===== src/rtl/hmc_mem_link_init.sv =====
// Memory-side HMC link initialization FSM: power-state handshake, NULL/TS1 training
// sequence, sleep/wake and fatal-error reporting toward the link controller.
module hmc_mem_link_init #(
    parameter int unsigned DWIDTH        = 256,
    parameter int unsigned NUM_LANES     = 8,
    parameter int unsigned T_RESP1_CYC   = 16,
    parameter int unsigned T_RESP2_CYC   = 8,
    parameter logic [31:0] TS1_WORD      = 32'hF0C0_F0C1,
    parameter int unsigned TS1_MATCH     = 4,
    parameter int unsigned T_TS1_TIMEOUT = 256
) (
    input  logic              hmc_clk,
    input  logic              hmc_res,
    input  logic              P_RST_N,
    input  logic              LXRXPS,
    input  logic [DWIDTH-1:0] phy_data_tx_link2phy,
    output logic              LXTXPS,
    output logic              FERR_N,
    output logic [DWIDTH-1:0] phy_data_rx_phy2link,
    output logic              link_up,
    output logic [2:0]        state_o
);

    localparam int unsigned LANE_W  = DWIDTH / NUM_LANES;
    localparam int unsigned MAX_12  = (T_RESP1_CYC > T_RESP2_CYC) ? T_RESP1_CYC : T_RESP2_CYC;
    localparam int unsigned MAX_T   = (MAX_12 > T_TS1_TIMEOUT) ? MAX_12 : T_TS1_TIMEOUT;
    localparam int unsigned CNT_W   = $clog2(MAX_T + 1);
    localparam int unsigned MATCH_W = $clog2(TS1_MATCH + 1);

    localparam logic [DWIDTH-1:0] TS1_PAT = {NUM_LANES{LANE_W'(TS1_WORD)}};

    typedef enum logic [2:0] {
        ST_RESET   = 3'd0,
        ST_WAIT_PS = 3'd1,
        ST_NULL1   = 3'd2,
        ST_TS1     = 3'd3,
        ST_NULL2   = 3'd4,
        ST_ACTIVE  = 3'd5,
        ST_SLEEP   = 3'd6,
        ST_ERROR   = 3'd7
    } state_t;

    state_t             state, state_nx;
    logic [CNT_W-1:0]   cnt, cnt_nx;
    logic [MATCH_W-1:0] match, match_nx;
    logic               lxtxps_nx, ferr_n_nx, link_up_nx;
    logic [DWIDTH-1:0]  data_nx;
    logic               tx_match;

    assign tx_match = (phy_data_tx_link2phy == TS1_PAT);

    // Next state, counters, and next-output values derived from the next state so that
    // registered outputs always line up with the registered state.
    always_comb begin
        state_nx   = state;
        cnt_nx     = cnt;
        match_nx   = match;
        lxtxps_nx  = 1'b0;
        ferr_n_nx  = 1'b1;
        link_up_nx = 1'b0;
        data_nx    = '0;

        case (state)
            ST_RESET: begin
                if (P_RST_N) state_nx = ST_WAIT_PS;
            end
            ST_WAIT_PS: begin
                if (LXRXPS) state_nx = ST_NULL1;
            end
            ST_NULL1: begin
                cnt_nx = cnt + CNT_W'(1);
                if (cnt == CNT_W'(T_RESP1_CYC - 1)) state_nx = ST_TS1;
            end
            ST_TS1: begin
                cnt_nx = cnt + CNT_W'(1);
                if (!tx_match)
                    match_nx = '0;
                else if (match != MATCH_W'(TS1_MATCH))
                    match_nx = match + MATCH_W'(1);
                // A match completing on the timeout cycle still wins.
                if (match_nx == MATCH_W'(TS1_MATCH))
                    state_nx = ST_NULL2;
                else if (cnt == CNT_W'(T_TS1_TIMEOUT - 1))
                    state_nx = ST_ERROR;
            end
            ST_NULL2: begin
                cnt_nx = cnt + CNT_W'(1);
                if (cnt == CNT_W'(T_RESP2_CYC - 1)) state_nx = ST_ACTIVE;
            end
            ST_ACTIVE: begin
                if (!LXRXPS) state_nx = ST_SLEEP;
            end
            ST_SLEEP: begin
                if (LXRXPS) state_nx = ST_NULL1;
            end
            ST_ERROR: begin
                state_nx = ST_ERROR;
            end
            default: state_nx = ST_RESET;
        endcase

        // Controller power-down during training, then controller reset, take priority.
        if (!LXRXPS && (state == ST_NULL1 || state == ST_TS1 || state == ST_NULL2))
            state_nx = ST_WAIT_PS;
        if (!P_RST_N && state != ST_RESET)
            state_nx = ST_RESET;

        if (state_nx != state) begin
            cnt_nx   = '0;
            match_nx = '0;
        end

        case (state_nx)
            ST_NULL1, ST_NULL2: lxtxps_nx = 1'b1;
            ST_TS1: begin
                lxtxps_nx = 1'b1;
                data_nx   = TS1_PAT;
            end
            ST_ACTIVE: begin
                lxtxps_nx  = 1'b1;
                link_up_nx = 1'b1;
            end
            ST_ERROR: ferr_n_nx = 1'b0;
            default: ;
        endcase
    end

    always_ff @(posedge hmc_clk) begin
        if (hmc_res) begin
            state                <= ST_RESET;
            cnt                  <= '0;
            match                <= '0;
            LXTXPS               <= 1'b0;
            FERR_N               <= 1'b1;
            link_up              <= 1'b0;
            phy_data_rx_phy2link <= '0;
        end else begin
            state                <= state_nx;
            cnt                  <= cnt_nx;
            match                <= match_nx;
            LXTXPS               <= lxtxps_nx;
            FERR_N               <= ferr_n_nx;
            link_up              <= link_up_nx;
            phy_data_rx_phy2link <= data_nx;
        end
    end

    assign state_o = state;

endmodule


===== config.mk =====
export PLATFORM = asap7
export DESIGN_NAME = hmc_mem_link_init
export DESIGN_NICKNAME = d
export VERILOG_FILES = /design/src/rtl/hmc_mem_link_init.sv
export SDC_FILE = /design/constraint.sdc
export NUM_CORES = 1
export LEC_CHECK = 0
export BUFFER_PORTS_ARGS = -buffer_cell BUFx4_ASAP7_75t_R
export CAP_MARGIN = 25
export CORE_AREA = 1 1 17.1 17.3
export CORNER = BC
export CTS_BUF_LIST = BUFx2_ASAP7_75t_R
export DETAILED_ROUTE_END_ITERATION = 16
export DIE_AREA = 0 0 18.1 18.3
export GPL_ROUTABILITY_DRIVEN = 1
export SLEW_MARGIN = 20
export SYNTH_ARGS = -nofsm -noshare
export SYNTH_HDL_FRONTEND = slang
export SYNTH_SLANG_ARGS = --single-unit
export TNS_END_PERCENT = 50

===== constraint.sdc =====
# times in ps, capacitances in fF
create_clock -name hmc_clk -period 635 [get_ports hmc_clk]
set_input_delay 190.5 -clock hmc_clk [delete_from_list [all_inputs] [get_ports hmc_clk]]
set_output_delay 190.5 -clock hmc_clk [all_outputs]
set_load 2 [all_outputs]

# After elaboration in Yosys (flattened, before gate mapping)
# Index checks and enable logic that the tools add are counted.
# classes
n_mux	17
addsub	2
reduce_logical	12
eq_ne	19
# op_table
operator	count
== test 256 bit, second input constant	1
two-way mux 256 bit	1
two-way mux 3 bit	12
== test 3 bit, second input constant	8
case mux 3 bit (7 select lines)	1
== test 3 x 2 -> 1 bit, second input constant	4
adder 9 x 1 -> 9 bit, second input constant	1
== test 9 x 3 -> 1 bit, second input constant	1
== test 9 x 4 -> 1 bit, second input constant	1
== test 9 x 8 -> 1 bit, second input constant	1
OR reduction 2 bit	2
OR reduction 4 bit	1
adder 3 x 1 -> 3 bit, second input constant	1
== test 3 x 1 -> 1 bit, second input constant	1
zero test 3 bit	1
two-way mux 1 bit	3
inequality test 3 bit	1
inequality test 3 bit, second input constant	1
nonzero test 3 bit	1
OR reduction 3 bit	1
logical AND 1 bit	2
zero test 1 bit	2
logical OR 1 bit	2
# totals
reg_bits	274
inputBits	260
out_inout_bits	262
wordCells	57

# Logic depth before layout (Yosys ltp)
# Gate-level depths: netlist (run 1).
# logic_depth
ltp_word	12
mapped_depth	11
depth_no_buf	8

# Least setup slack after synthesis (run 1)
# OpenSTA, ideal clock, no wires.
# synth_path
path_kind	reg2out
start	reg phy_data_rx_phy2link[254] (netlist name)
end	out phy_data_rx_phy2link[102]
stages_incl_launch_ff	3
n_path_buf	1
path_slack_ps	205.5
t_arrival_ps	239.0
required_ps	444.5
cell_sequence	DFFHQNx1 -> INVx1 -> BUFx2
# synth_lines
element	line_no	text
end, declared	19	output logic [DWIDTH-1:0] phy_data_rx_phy2link,

# Worst setup path in the final report (run 1)
# layout_path
start	in phy_data_tx_link2phy[72]
end	reg cnt[3]
# layout_via
elab_chain_len	10
# layout_lines
element	line_no	text
start, declared	16	input logic [DWIDTH-1:0] phy_data_tx_link2phy,
== test 256 bit	50	assign tx_match = (phy_data_tx_link2phy == TS1_PAT);
two-way mux 3 bit	76	if (!tx_match)
two-way mux 3 bit	63	case (state)
== test 3 bit	81	if (match_nx == MATCH_W'(TS1_MATCH))
two-way mux 3 bit	81	
case mux 3 bit (7 select lines)	63	
two-way mux 3 bit	103	if (!LXRXPS && (state == ST_NULL1 || state == ST_TS1 || state == ST_NULL2))
two-way mux 3 bit	105	if (!P_RST_N && state != ST_RESET)
inequality test 3 bit	108	if (state_nx != state) begin
OR reduction 2 bit (no line)	-	
end signal, assigned	139	cnt <= cnt_nx;
end, declared	44	logic [CNT_W-1:0] cnt, cnt_nx;
# Every way passes these cells. The select of a mux whose other input is x is not followed.
# A chain may end at the register's enable or synchronous reset.

==> results by group, run 1 <==
Clocking
  • CTS tree: done
  • H-tree depth: 1
  • Root Buffer: BUFx2
  • Hold-fix buffers, CTS: 0
  • Setup bufs post-CTS: 0
  • Clk sink count: 19
  • Later-pin clock latency in the skew report: ~34 ps
  • Clk slew on worst S/H paths: approximately 24 ps
  • Inserted Clock Buffers: 3
  • Cts repair resizes: 0
  • CTS max path bufs: 2

Timing
  • Tightest hold margin: between 50 and 60 ps
  • RSZ-0062 raised after global routing: false
  • Final worst-path cycle share: 67.1%
  • Setup TNS: 0 ps
  • Final Critical Period: 426 ps
  • Clock Skews: between 2 and 2.5 ps
  • Final Hold Fails: 0
  • Tightest Pin Transition: roughly 95 ps
  • Slew Viols, Final: 0
  • Final WS setup: ~210 ps
  • Fmax: ~2300 MHz
  • Final setup violation count: 0
  • Slew HR: 70.4%

Detailed routing
  • DRC violations left: 0
  • Detail Route M3 WL: about 730 um
  • Post-route antenna net violation count: 0
  • M4 routed WL: approximately 530 um
  • DR vias/cell: 5.79
  • Wirelength per Cell: between 2 and 2.5 um
  • M2 wire length: approximately 650 um
  • Routed WL: 2120 um
  • Drt first pass iters: 3
  • Initial DRC count: 59
  • Via count: about 5300

Logic synthesis
  • Commonest cells post-synth: BUFx2 (259), OR4x1 (41), AND4x1 (35)
  • Post-synth top area share: between 30% and 40%
  • Synth cell types: 33
  • Yosys warning count: 1
  • Netlist Area Pre-Place: ~49 um^2
  • Yosys top cell by area: BUFx2
  • Synth Area per Inst: around 0.094 um^2
  • Largest cells by area after synthesis: BUFx2 (38%), DFFHQNx1 (11%), OR4x1 (8.5%)
  • Cells after Synth: 525
  • FF+latch count, synth: 19
  • Count leader, synth: BUFx2
  • Ys flop type: DFFHQNx1
  • Post-synthesis sequential area ratio: 11.2%
  • Async SR Flop Fraction: 0%

Global route
  • Pin count of the biggest net entering global routing: between 100 and 150
  • GRT overflow: 0
  • GRT Total Usage: between 7 and 8%
  • Vias in the first global route: between 5000 and 6000
  • First-pass GRT wire length: around 3000 um

Power and ir drop
  • Pleak: 52.0 nW
  • Pwr Total: approximately 0.17 mW
  • Power density over the cells: ~2200 nW/um^2
  • Worst IR Drop VDD: just under 0.8 mV

Setup path
  • CP max stage delay: 39 ps
  • CP Class: in -> reg
  • Worst path top cell family by delay: simple AND/OR/NAND/NOR gates
  • Max FO, Critical Path: 12
  • CP startpoint kind: primary input
  • CP bufs+invs: 1
  • Crit. End Element: register
  • Data arrival time of the critical path: ~450 ps
  • Slowest CP cell: OR5x1
  • Most Frequent Cell on Critical Path: OR4x1
  • Worst path cell trace: BUFx4 -> OR4x1 -> OR5x1 -> OR4x1 -> OR4x1 -> OR4x1 -> AND2x2 -> XNOR2x1 -> AND5x1
  • Critical Path RT: approximately 660 ps

Placed design
  • Dpl hpwl: 1980 um
  • Global placement routability congestion: around 0.57
  • I/O Buffers: about 370
  • Pre-CTS WS: roughly 170 ps

Die
  • Core box area: between 200 and 300 um^2
  • Die area: approximately 330 um^2
  • Die X: about 18 um
  • # IOs: roughly 520
  • Die Y: ~18 um
  • # rows: 60
  • Starting Density: a little under a fifth

Layout
  • Nets@finish: roughly 1000
  • Area of the multi-input gates: about 23 um^2
  • Antenna cell count: 0
  • # fillers: ~1200
  • Layout area overhead: 59.3%
  • Final core utilization: 30.2%
  • Register Area: ~5.5 um^2
  • Layout cell share with drive strength beyond 1: a little over half

Run status
  • Status: finished, final reports clean

Hold path
  • Hold crit path type: reg -> reg

Run
  • Max_cap viols: 0
layout make-up:
class | count | share of cell area, %
Timing Repair Buffer | 371 | 48.8
Multi-Input combinational cell | 221 | 29.8
Tie cell | 152 | 8.46
Sequential cell | 19 | 7.05
Tap cell | 120 | 4.45
Inverter | 20 | 1.15
Clock buffer | 4 | 0.371
where the power goes:
group,internal [mW],switching [mW],total (mW)
Clock,0.00844,0.0141,0.0225
Combinational,0.0620,0.0396,0.102
Sequential,0.0453,0.000928,0.0463
worst paths after layout:
check / endpoint / depth (start not counted) / start / slack, ps
max: cnt[3]$_SDFFE_PP0P_ / 9 / phy_data_tx_link2phy[72] / 209
min: match[1]$_SDFFE_PP0P_ / 2 / match[1]$_SDFFE_PP0P_ / 58
max reg2reg: cnt[7]$_SDFFE_PP0P_ / 8 / state_o[1]$_SDFF_PP0_ / 349
min reg2reg: match[1]$_SDFFE_PP0P_ / 2 / match[1]$_SDFFE_PP0P_ / 58
cells in the final DEF, fill, tap and decap left out, types with 4 or more instances in the layout:
cell type	synthesis	routed
BUFx2	259	4
OR3x1	9	9
AND5x1	14	14
BUFx4	0	369
NAND2x1	29	29
OR4x1	41	41
AO21x1	8	8
OR2x2	5	5
AND4x1	35	35
OR5x1	23	23
XOR2x2	7	7
OAI21x1	5	5
AND3x1	6	6
OA21x2	6	6
AND2x2	14	14
INVx1	19	18
TIELOx1	1	152
DFFHQNx1	19	19
layer usage:
metal | GRT usage (%) | vias up | part of all wire (%)
M7 | 0 | - | 0
M6 | 0 | 0 | 0
M5 | 3.93 | 0 | 9.6
M4 | 7.72 | 254 | 25
M3 | 11.1 | 668 | 35
M2 | 13.7 | 2353 | 31
M1 | - | 1981 | -
metrics by stage:
step,cells,area [um^2]
6_report,907,78.6
5_1_grt,907,78.6
4_1_cts,905,77.9
3_5_place_dp,901,77.6
3_3_place_gp,901,77.6
2_1_floorplan,676,55.9
flip-flops by register name, indices dropped and copies added, names as in the netlist:
name	flops
cnt	9
match	3
state_o	3
FERR_N	1
LXTXPS	1
link_up	1
phy_data_rx_phy2link	1
worst reg2reg max path: stages, from the launching register on:
cell      delay (ps)
DFFHQNx1          64
INVx1             41
NAND2x1           10
OA21x2            20
OR5x1             39
OR2x2             24
OR3x1             25
XOR2x2            27
AND5x2            29
kinds of logic (layout without fill, tap and decap cells):
| kind of cell | after synthesis | after routing | synth area share, % |
|---|---|---|---|
| AO/OA/AOI/OAI | 25 | 25 | 5.32 |
| XOR/XNOR | 9 | 9 | 2.96 |
| buffers and inverters | 284 | 395 | 41.3 |
| flip-flops | 19 | 19 | 11.2 |
| other | 1 | 152 | 0.0887 |
| AND/OR/NAND/NOR | 187 | 187 | 39.1 |
(Power assumes the default switching activity.)
==> run 2, diff against run 1 <==
==> constraint.sdc (replaced) <==
# times in ps, capacitances in fF
create_clock -name hmc_clk -period 370 [get_ports hmc_clk]
set_input_delay 111 -clock hmc_clk [delete_from_list [all_inputs] [get_ports hmc_clk]]
set_output_delay 111 -clock hmc_clk [all_outputs]
set_load 2 [all_outputs]
==> run 2 against run 1 <==
Net effect: clock-buffer cell count unchanged; total power up 72%; flip-flop and latch count stayed put; core utilization decreased by 0.067 points; register-to-register slack got worse by 260 ps; clock power rose by 71%; critical path depth did not move; critical path type unchanged; critical endpoint is now cnt[8]$_SDFFE_PP0P_; largest power group unchanged.
==> results by group, run 2 (synthesis gave the netlist of run 1 again) <==
Die
  • # IOs: 522 (unchanged)
  • Starting Density: 19.0% (unchanged)
  • Die area: 331 um^2 (unchanged)
  • Die Y: 18.3 um (unchanged)
  • Core box area: 260 um^2 (unchanged)
  • Die X: 18.1 um (unchanged)
  • # rows: 60 (unchanged)

Detailed routing
  • Via count: 5296 (was 5256)
  • DR vias/cell: 5.83 (was 5.79)
  • Wirelength per Cell: 2.34 um (was 2.33 um)
  • Post-route antenna net violation count: 0 (unchanged)
  • Routed WL: 2130 um (was 2120 um)
  • Initial DRC count: 91 (was 59)
  • Drt first pass iters: 4 (was 3)
  • DRC violations left: 0 (unchanged)

Setup path
  • Max FO, Critical Path: 12 (unchanged)
  • Crit. End Element: register (unchanged)
  • CP Class: in -> reg (unchanged)
  • Worst path depth: 9 (unchanged)
  • Slowest CP cell: OR5x1 (unchanged)
  • End of the worst register-to-register path: cnt[7]$_SDFFE_PP0P_ (unchanged)
  • Worst path top cell family by delay: simple AND/OR/NAND/NOR gates (unchanged)
  • R2R depth: 8 (unchanged)
  • CP startpoint kind: primary input (unchanged)
  • CP max stage delay: 40 ps (was 39 ps)
  • Most Frequent Cell on Critical Path: OR4x1 (unchanged)
  • Data arrival time of the critical path: 378 ps (was 451 ps)
  • Worst R2R Setup Slack: 85 ps (was 349 ps)
  • Critical Path RT: 404 ps (was 660 ps)
  • CP bufs+invs: 1 (unchanged)
  • RR Startpoint: state_o[1]$_SDFF_PP0_ (unchanged)
  • Worst path cell trace: BUFx4 -> OR4x1 -> OR5x1 -> OR4x1 -> OR4x1 -> OR4x1 -> AND2x2 -> AO21x1 -> AND5x2 (was BUFx4 -> OR4x1 -> OR5x1 -> OR4x1 -> OR4x1 -> OR4x1 -> AND2x2 -> XNOR2x1 -> AND5x1)

Layout
  • Register Area: 5.54 um^2 (unchanged)
  • Area of the multi-input gates: 23.4 um^2 (unchanged)
  • Layout cell share with drive strength beyond 1: 53.0% (was 52.9%)
  • # fillers: 1255 (was 1225)
  • Most flops, register: cnt (unchanged)
  • Antenna cell count: 0 (unchanged)
  • Final core utilization: 30.2% (about the same)
  • Layout area overhead: 59.0% (was 59.3%)
  • Nets@finish: 1050 (was 1048)
  • Non-Filler Instances: 909 (was 907)
  • Most frequent cells in the layout: BUFx4 (369), TIELOx1 (152), OR4x1 (41) (unchanged)
  • Max FFs per register: 9 (unchanged)
  • Commonest non-fill, non-tap cell in the layout: BUFx4 (unchanged)

Timing
  • Slew Viols, Final: 0 (unchanged)
  • Fmax: around 2900 MHz
  • Final setup violation count: 0 (unchanged)
  • Final WS setup: 26.2 ps (was 209 ps)
  • Final Critical Period: around 340 ps
  • Tightest Pin Transition: 123 ps (was 94.8 ps)
  • Setup TNS: 0 ps (unchanged)
  • Final worst-path cycle share: 92.9%
  • Slew HR: 61.5% (was 70.4%)
  • Final Hold Fails: 0 (unchanged)
  • RSZ-0062 raised after global routing: false (unchanged)
  • Clock Skews: 2.46 ps (was 2.45 ps)

Global route
  • GRT M4 Usage: 7.39% (was 7.72%)
  • Busiest layer in global routing: M2 (unchanged)
  • Pin count of the biggest net entering global routing: 105 (unchanged)
  • Grt M2 use: 13.8% (was 13.7%)
  • GRT Total Usage: 7.07% (was 7.19%)
  • First-pass GRT wire length: 2930 um (was 2990 um)
  • Routing usage on M3: 10.5% (was 11.1%)
  • GRT overflow: 0 (unchanged)
  • Vias in the first global route: 5289 (was 5274)

Placed design
  • Global placement routability congestion: 0.569 (about the same)
  • Pre-CTS WS: -17.2 ps (was 167 ps)
  • I/O Buffers: 369 (unchanged)
  • Dpl hpwl: 2000 um (was 1980 um)
  • Dpl cells: 905 (was 901)

Clocking
  • H-tree depth: 1 (unchanged)
  • Clk sink count: 19 (unchanged)
  • CTS max path bufs: 2 (unchanged)
  • Clk slew on worst S/H paths: 24 ps (about the same)
  • Hold-fix buffers, CTS: 0 (unchanged)
  • Setup bufs post-CTS: 0 (unchanged)
  • Inserted Clock Buffers: 3 (unchanged)
  • Root Buffer: BUFx2 (unchanged)
  • CTS tree: done (unchanged)
  • Cts repair resizes: 0 (unchanged)
  • Later-pin clock latency in the skew report: 34 ps (about the same)

Hold path
  • Min-Delay Startpoint: match[1]$_SDFFE_PP0P_ (unchanged)
  • Hold endpoint: match[1]$_SDFFE_PP0P_ (unchanged)
  • Hold Crit Depth: 2 (unchanged)
  • Hold crit path type: reg -> reg (unchanged)

Run status
  • Status: finished, final reports clean (unchanged)

Power and ir drop
  • Worst IR Drop VDD: 1.26 mV (was 0.788 mV)
  • Pleak: 51.7 nW (was 52.0 nW)
  • Pwr Total: 0.294 mW (was 0.170 mW)
  • Power density over the cells: 3750 nW/um^2 (was 2170 nW/um^2)

Run
  • Max_cap viols: 0 (unchanged)
run 2: cell types whose count changed in the layout (fill, tap and decap cells not counted), sizes merged:
cell,delta
BUF,+2
run 2: power breakdown:
group	switching, mW	leakage, nW	internal [mW]
clock network	0.0240	0.174	0.0145
registers	0.00162	3.09	0.0778
logic	0.0683	48.5	0.108
run 2: area by class of cell:
type                            count  area share [%]
Timing Repair Buffer              373            48.6
Tie cell                          152            8.48
Inverter                           20            1.15
Sequential cell                    19            7.07
Clock buffer                        4           0.372
Multi-Input combinational cell    221            29.8
Tap cell                          120            4.46
run 2: worst register-to-register path: stages (launching register included):
cell and delay (ps):
DFFHQNx1 64, INVx1 41, NAND2x1 10, OA21x2 20, OR5x1 39, OR2x2 24, OR3x1 25, XOR2x2 27
AND5x2 29
run 2: worst max path at each step:
stage	start	to
2_1_floorplan	phy_data_rx_phy2link[254]$_SDFF_PP0_	phy_data_rx_phy2link[102]
3_3_place_gp	phy_data_tx_link2phy[69]	cnt[8]$_SDFFE_PP0P_
3_5_place_dp	phy_data_tx_link2phy[69]	cnt[7]$_SDFFE_PP0P_
4_1_cts	phy_data_tx_link2phy[69]	cnt[8]$_SDFFE_PP0P_
5_1_grt	phy_data_tx_link2phy[72]	cnt[4]$_SDFFE_PP0P_
6_report	phy_data_tx_link2phy[69]	cnt[8]$_SDFFE_PP0P_
run 2: layer usage:
metal | up-vias | wire [um]
M1 | 1984 | -
M2 | 2373 | 685
M3 | 668 | 715
M4 | 267 | 505
M5 | 4 | 219
M6 | 0 | 0
M7 | - | 0
run 2: stage by stage:
step                hold slack [ps]  instance area [um^2]
detailed placement             56.7                  78.1
floorplan                      54.4                  55.9
global placement               57.1                  78.1
global route                   59.5                  78.4
CTS                            57.3                  78.4
finish                         57.5                  78.4
==> run 3, diff against run 2 <==
--- a/config.mk
+++ b/config.mk
@@ -10,6 +10,7 @@
 export CORE_AREA = 1 1 17.1 17.3
 export CORNER = BC
 export CTS_BUF_LIST = BUFx2_ASAP7_75t_R
+export CTS_CLUSTER_SIZE = 14
 export DETAILED_ROUTE_END_ITERATION = 16
 export DIE_AREA = 0 0 18.1 18.3
 export GPL_ROUTABILITY_DRIVEN = 1
==> constraint.sdc (replaced) <==
# times in ps, capacitances in fF
create_clock -name hmc_clk -period 370 [get_ports hmc_clk]
set_input_delay 18.5 -clock hmc_clk [delete_from_list [all_inputs] [get_ports hmc_clk]]
set_output_delay 18.5 -clock hmc_clk [all_outputs]
set_load 2 [all_outputs]
==> run 3 against run 2 <==
Net effect: total power is 0.61% lower; flip-flop and latch count stayed put; sequential share of layout area hardly changed; non-clock buffer count is 2 lower; critical path depth is 1 lower; combinational power hardly changed; core utilization hardly changed; global-route usage is 0.075 points higher; clock-buffer cell count stayed put; via count hardly changed; critical path type is now reg -> reg; critical endpoint is now cnt[7]$_SDFFE_PP0P_.
==> results by group, run 3 (synthesis gave the netlist of run 1 again) <==
Global route
  • GRT Total Usage: 7.14% (was 7.07%)
  • GRT overflow: 0 (unchanged)
  • Vias in the first global route: 5250 (was 5289)
  • Pin count of the biggest net entering global routing: 105 (unchanged)
  • First-pass GRT wire length: 2970 um (was 2930 um)

Detailed routing
  • M2 wire length: 690 um (was 685 um)
  • Post-route antenna net violation count: 0 (unchanged)
  • Detail Route M3 WL: 740 um (was 715 um)
  • M4 routed WL: 496 um (was 505 um)
  • Initial DRC count: 119 (was 91)
  • Routed WL: 2130 um (about the same)
  • Wirelength per Cell: 2.35 um (was 2.34 um)
  • Drt first pass iters: 3 (was 4)
  • DRC violations left: 0 (unchanged)
  • Via count: 5299 (was 5296)
  • DR vias/cell: 5.84 (was 5.83)

Die
  • Die area: 331 um^2 (unchanged)
  • Die Y: 18.3 um (unchanged)
  • # IOs: 522 (unchanged)
  • Core box area: 260 um^2 (unchanged)
  • # rows: 60 (unchanged)
  • Die X: 18.1 um (unchanged)
  • Starting Density: 19.0% (unchanged)

Timing
  • Final worst-path cycle share: 76.6% (was 92.9%)
  • Final Hold Fails: 0 (unchanged)
  • RSZ-0062 raised after global routing: false (unchanged)
  • Tightest Pin Transition: 94.1 ps (was 123 ps)
  • Setup TNS: 0 ps (unchanged)
  • Slew Viols, Final: 0 (unchanged)
  • Clock Skews: 2.37 ps (was 2.46 ps)
  • Fmax: 3530 MHz (was 2910 MHz)
  • Slew HR: 70.6% (was 61.5%)
  • Final Critical Period: 283 ps (was 344 ps)
  • Final setup violation count: 0 (unchanged)

Setup path
  • CP Class: reg -> reg (was in -> reg)
  • Critical Path RT: 398 ps (was 404 ps)
  • Max FO, Critical Path: 9 (was 12)
  • RR Startpoint: state_o[1]$_SDFF_PP0_ (unchanged)
  • Crit path launch: state_o[1]$_SDFF_PP0_ (was phy_data_tx_link2phy[69])
  • CP startpoint kind: register (was primary input)
  • Data arrival time of the critical path: 311 ps (was 378 ps)
  • Crit. End Element: register (unchanged)
  • R2R depth: 8 (unchanged)

Run
  • Max_cap viols: 0 (unchanged)

Layout
  • Commonest non-fill, non-tap cell in the layout: BUFx4 (unchanged)
  • Layout area overhead: 58.8% (was 59.0%)
  • Antenna cell count: 0 (unchanged)
  • Most flops, register: cnt (unchanged)
  • Layout cell share with drive strength beyond 1: 52.9% (was 53.0%)
  • Nets@finish: 1048 (was 1050)
  • Most frequent cells in the layout: BUFx4 (369), TIELOx1 (152), OR4x1 (41) (unchanged)
  • Max FFs per register: 9 (unchanged)
  • # fillers: 1239 (was 1255)
  • Non-Filler Instances: 907 (was 909)

Clocking
  • Setup bufs post-CTS: 0 (unchanged)
  • Clk slew on worst S/H paths: 24 ps (about the same)
  • Later-pin clock latency in the skew report: 34 ps (about the same)
  • Inserted Clock Buffers: 3 (unchanged)
  • Root Buffer: BUFx2 (unchanged)
  • CTS max path bufs: 2 (unchanged)
  • Cts repair resizes: 0 (unchanged)
  • Hold-fix buffers, CTS: 0 (unchanged)
  • CTS tree: done (unchanged)
  • H-tree depth: 1 (unchanged)
  • Clk sink count: 19 (unchanged)

Power and ir drop
  • Comb pwr share: 59.7% (was 59.9%)
  • Switching part of the total: 32.0% (was 31.9%)
  • Power density over the cells: 3730 nW/um^2 (was 3750 nW/um^2)
  • Part of the power in registers: 27.2% (was 27.0%)
  • Psw: 0.0936 mW (was 0.0939 mW)
  • Int Power: 0.199 mW (was 0.200 mW)
  • Pleak: 51.6 nW (was 51.7 nW)
  • Clock power frac: 13.2% (was 13.1%)
  • Worst IR Drop VDD: 1.17 mV (was 1.26 mV)

Placed design
  • Dpl cells: 902 (was 905)
  • Dpl hpwl: 1980 um (was 2000 um)
  • I/O Buffers: 369 (unchanged)
  • Global placement routability congestion: 0.573 (was 0.569)

Run status
  • Status: finished, final reports clean (unchanged)

Hold path
  • Hold crit path type: in -> reg (was reg -> reg)
  • Min-Delay Startpoint: P_RST_N (was match[1]$_SDFFE_PP0P_)
  • Hold Crit Depth: 2 (unchanged)
==> run 3: worst max-delay path: stages (launching register included) <==
cell and delay (ps):
DFFHQNx1 63, INVx1 39, NAND2x1 9, OA21x2 20, OR5x1 38, OR2x2 24
OR3x1 26, XOR2x2 27, AND5x2 28
==> run 3: area by class of cell <==
class                           count  area (um^2)  area share (%)
Tie cell                          152         6.65            8.49
Clock buffer                        4        0.292           0.372
Sequential cell                    19         5.54            7.07
Inverter                           20        0.904            1.15
Multi-Input combinational cell    221         23.4            29.8
Tap cell                          120         3.50            4.47
Timing Repair Buffer              371         38.1            48.6
==> run 3: worst paths after layout <==
check	endpoint	slack, ps
max	cnt[7]$_SDFFE_PP0P_	87
min	state_o[0]$_SDFF_PP0_	3
max reg2reg	cnt[7]$_SDFFE_PP0P_	87
min reg2reg	match[1]$_SDFFE_PP0P_	58
==> run 3: power by group through the flow <==
| stage | clock, mW | combinational (mW) | sequential [mW] |
|---|---|---|---|
| floorplan | 0 | 0.101 | 0.0814 |
| global placement | 0 | 0.173 | 0.0826 |
| detailed placement | 0 | 0.174 | 0.0826 |
| CTS | 0.0390 | 0.174 | 0.0794 |
| global route | 0.0407 | 0.181 | 0.0795 |
| finish | 0.0385 | 0.174 | 0.0794 |
==> run 3: layer usage <==
metal	vias up	global-route usage, %	share of wire (%)
M1	1980	-	-
M2	2413	14.2	32
M3	649	11.0	35
M4	257	7.02	23
M5	0	3.85	9.5
M6	0	0	0
M7	-	0	0
==> run 3: per-stage QoR <==
step	power (mW)	util, %	area (um^2)	hold WS (ps)	setup WS (ps)
after floorplan	0.182	-	55.9	35.0	113
after global placement	0.256	29.9	77.7	41.5	75.3
after CTS	0.292	30.0	78.0	2.01	89.2
after detailed placement	0.256	29.9	77.7	41.9	74.3
final	0.292	30.1	78.3	3.16	86.6
after global routing	0.301	30.1	78.3	2.47	80.6
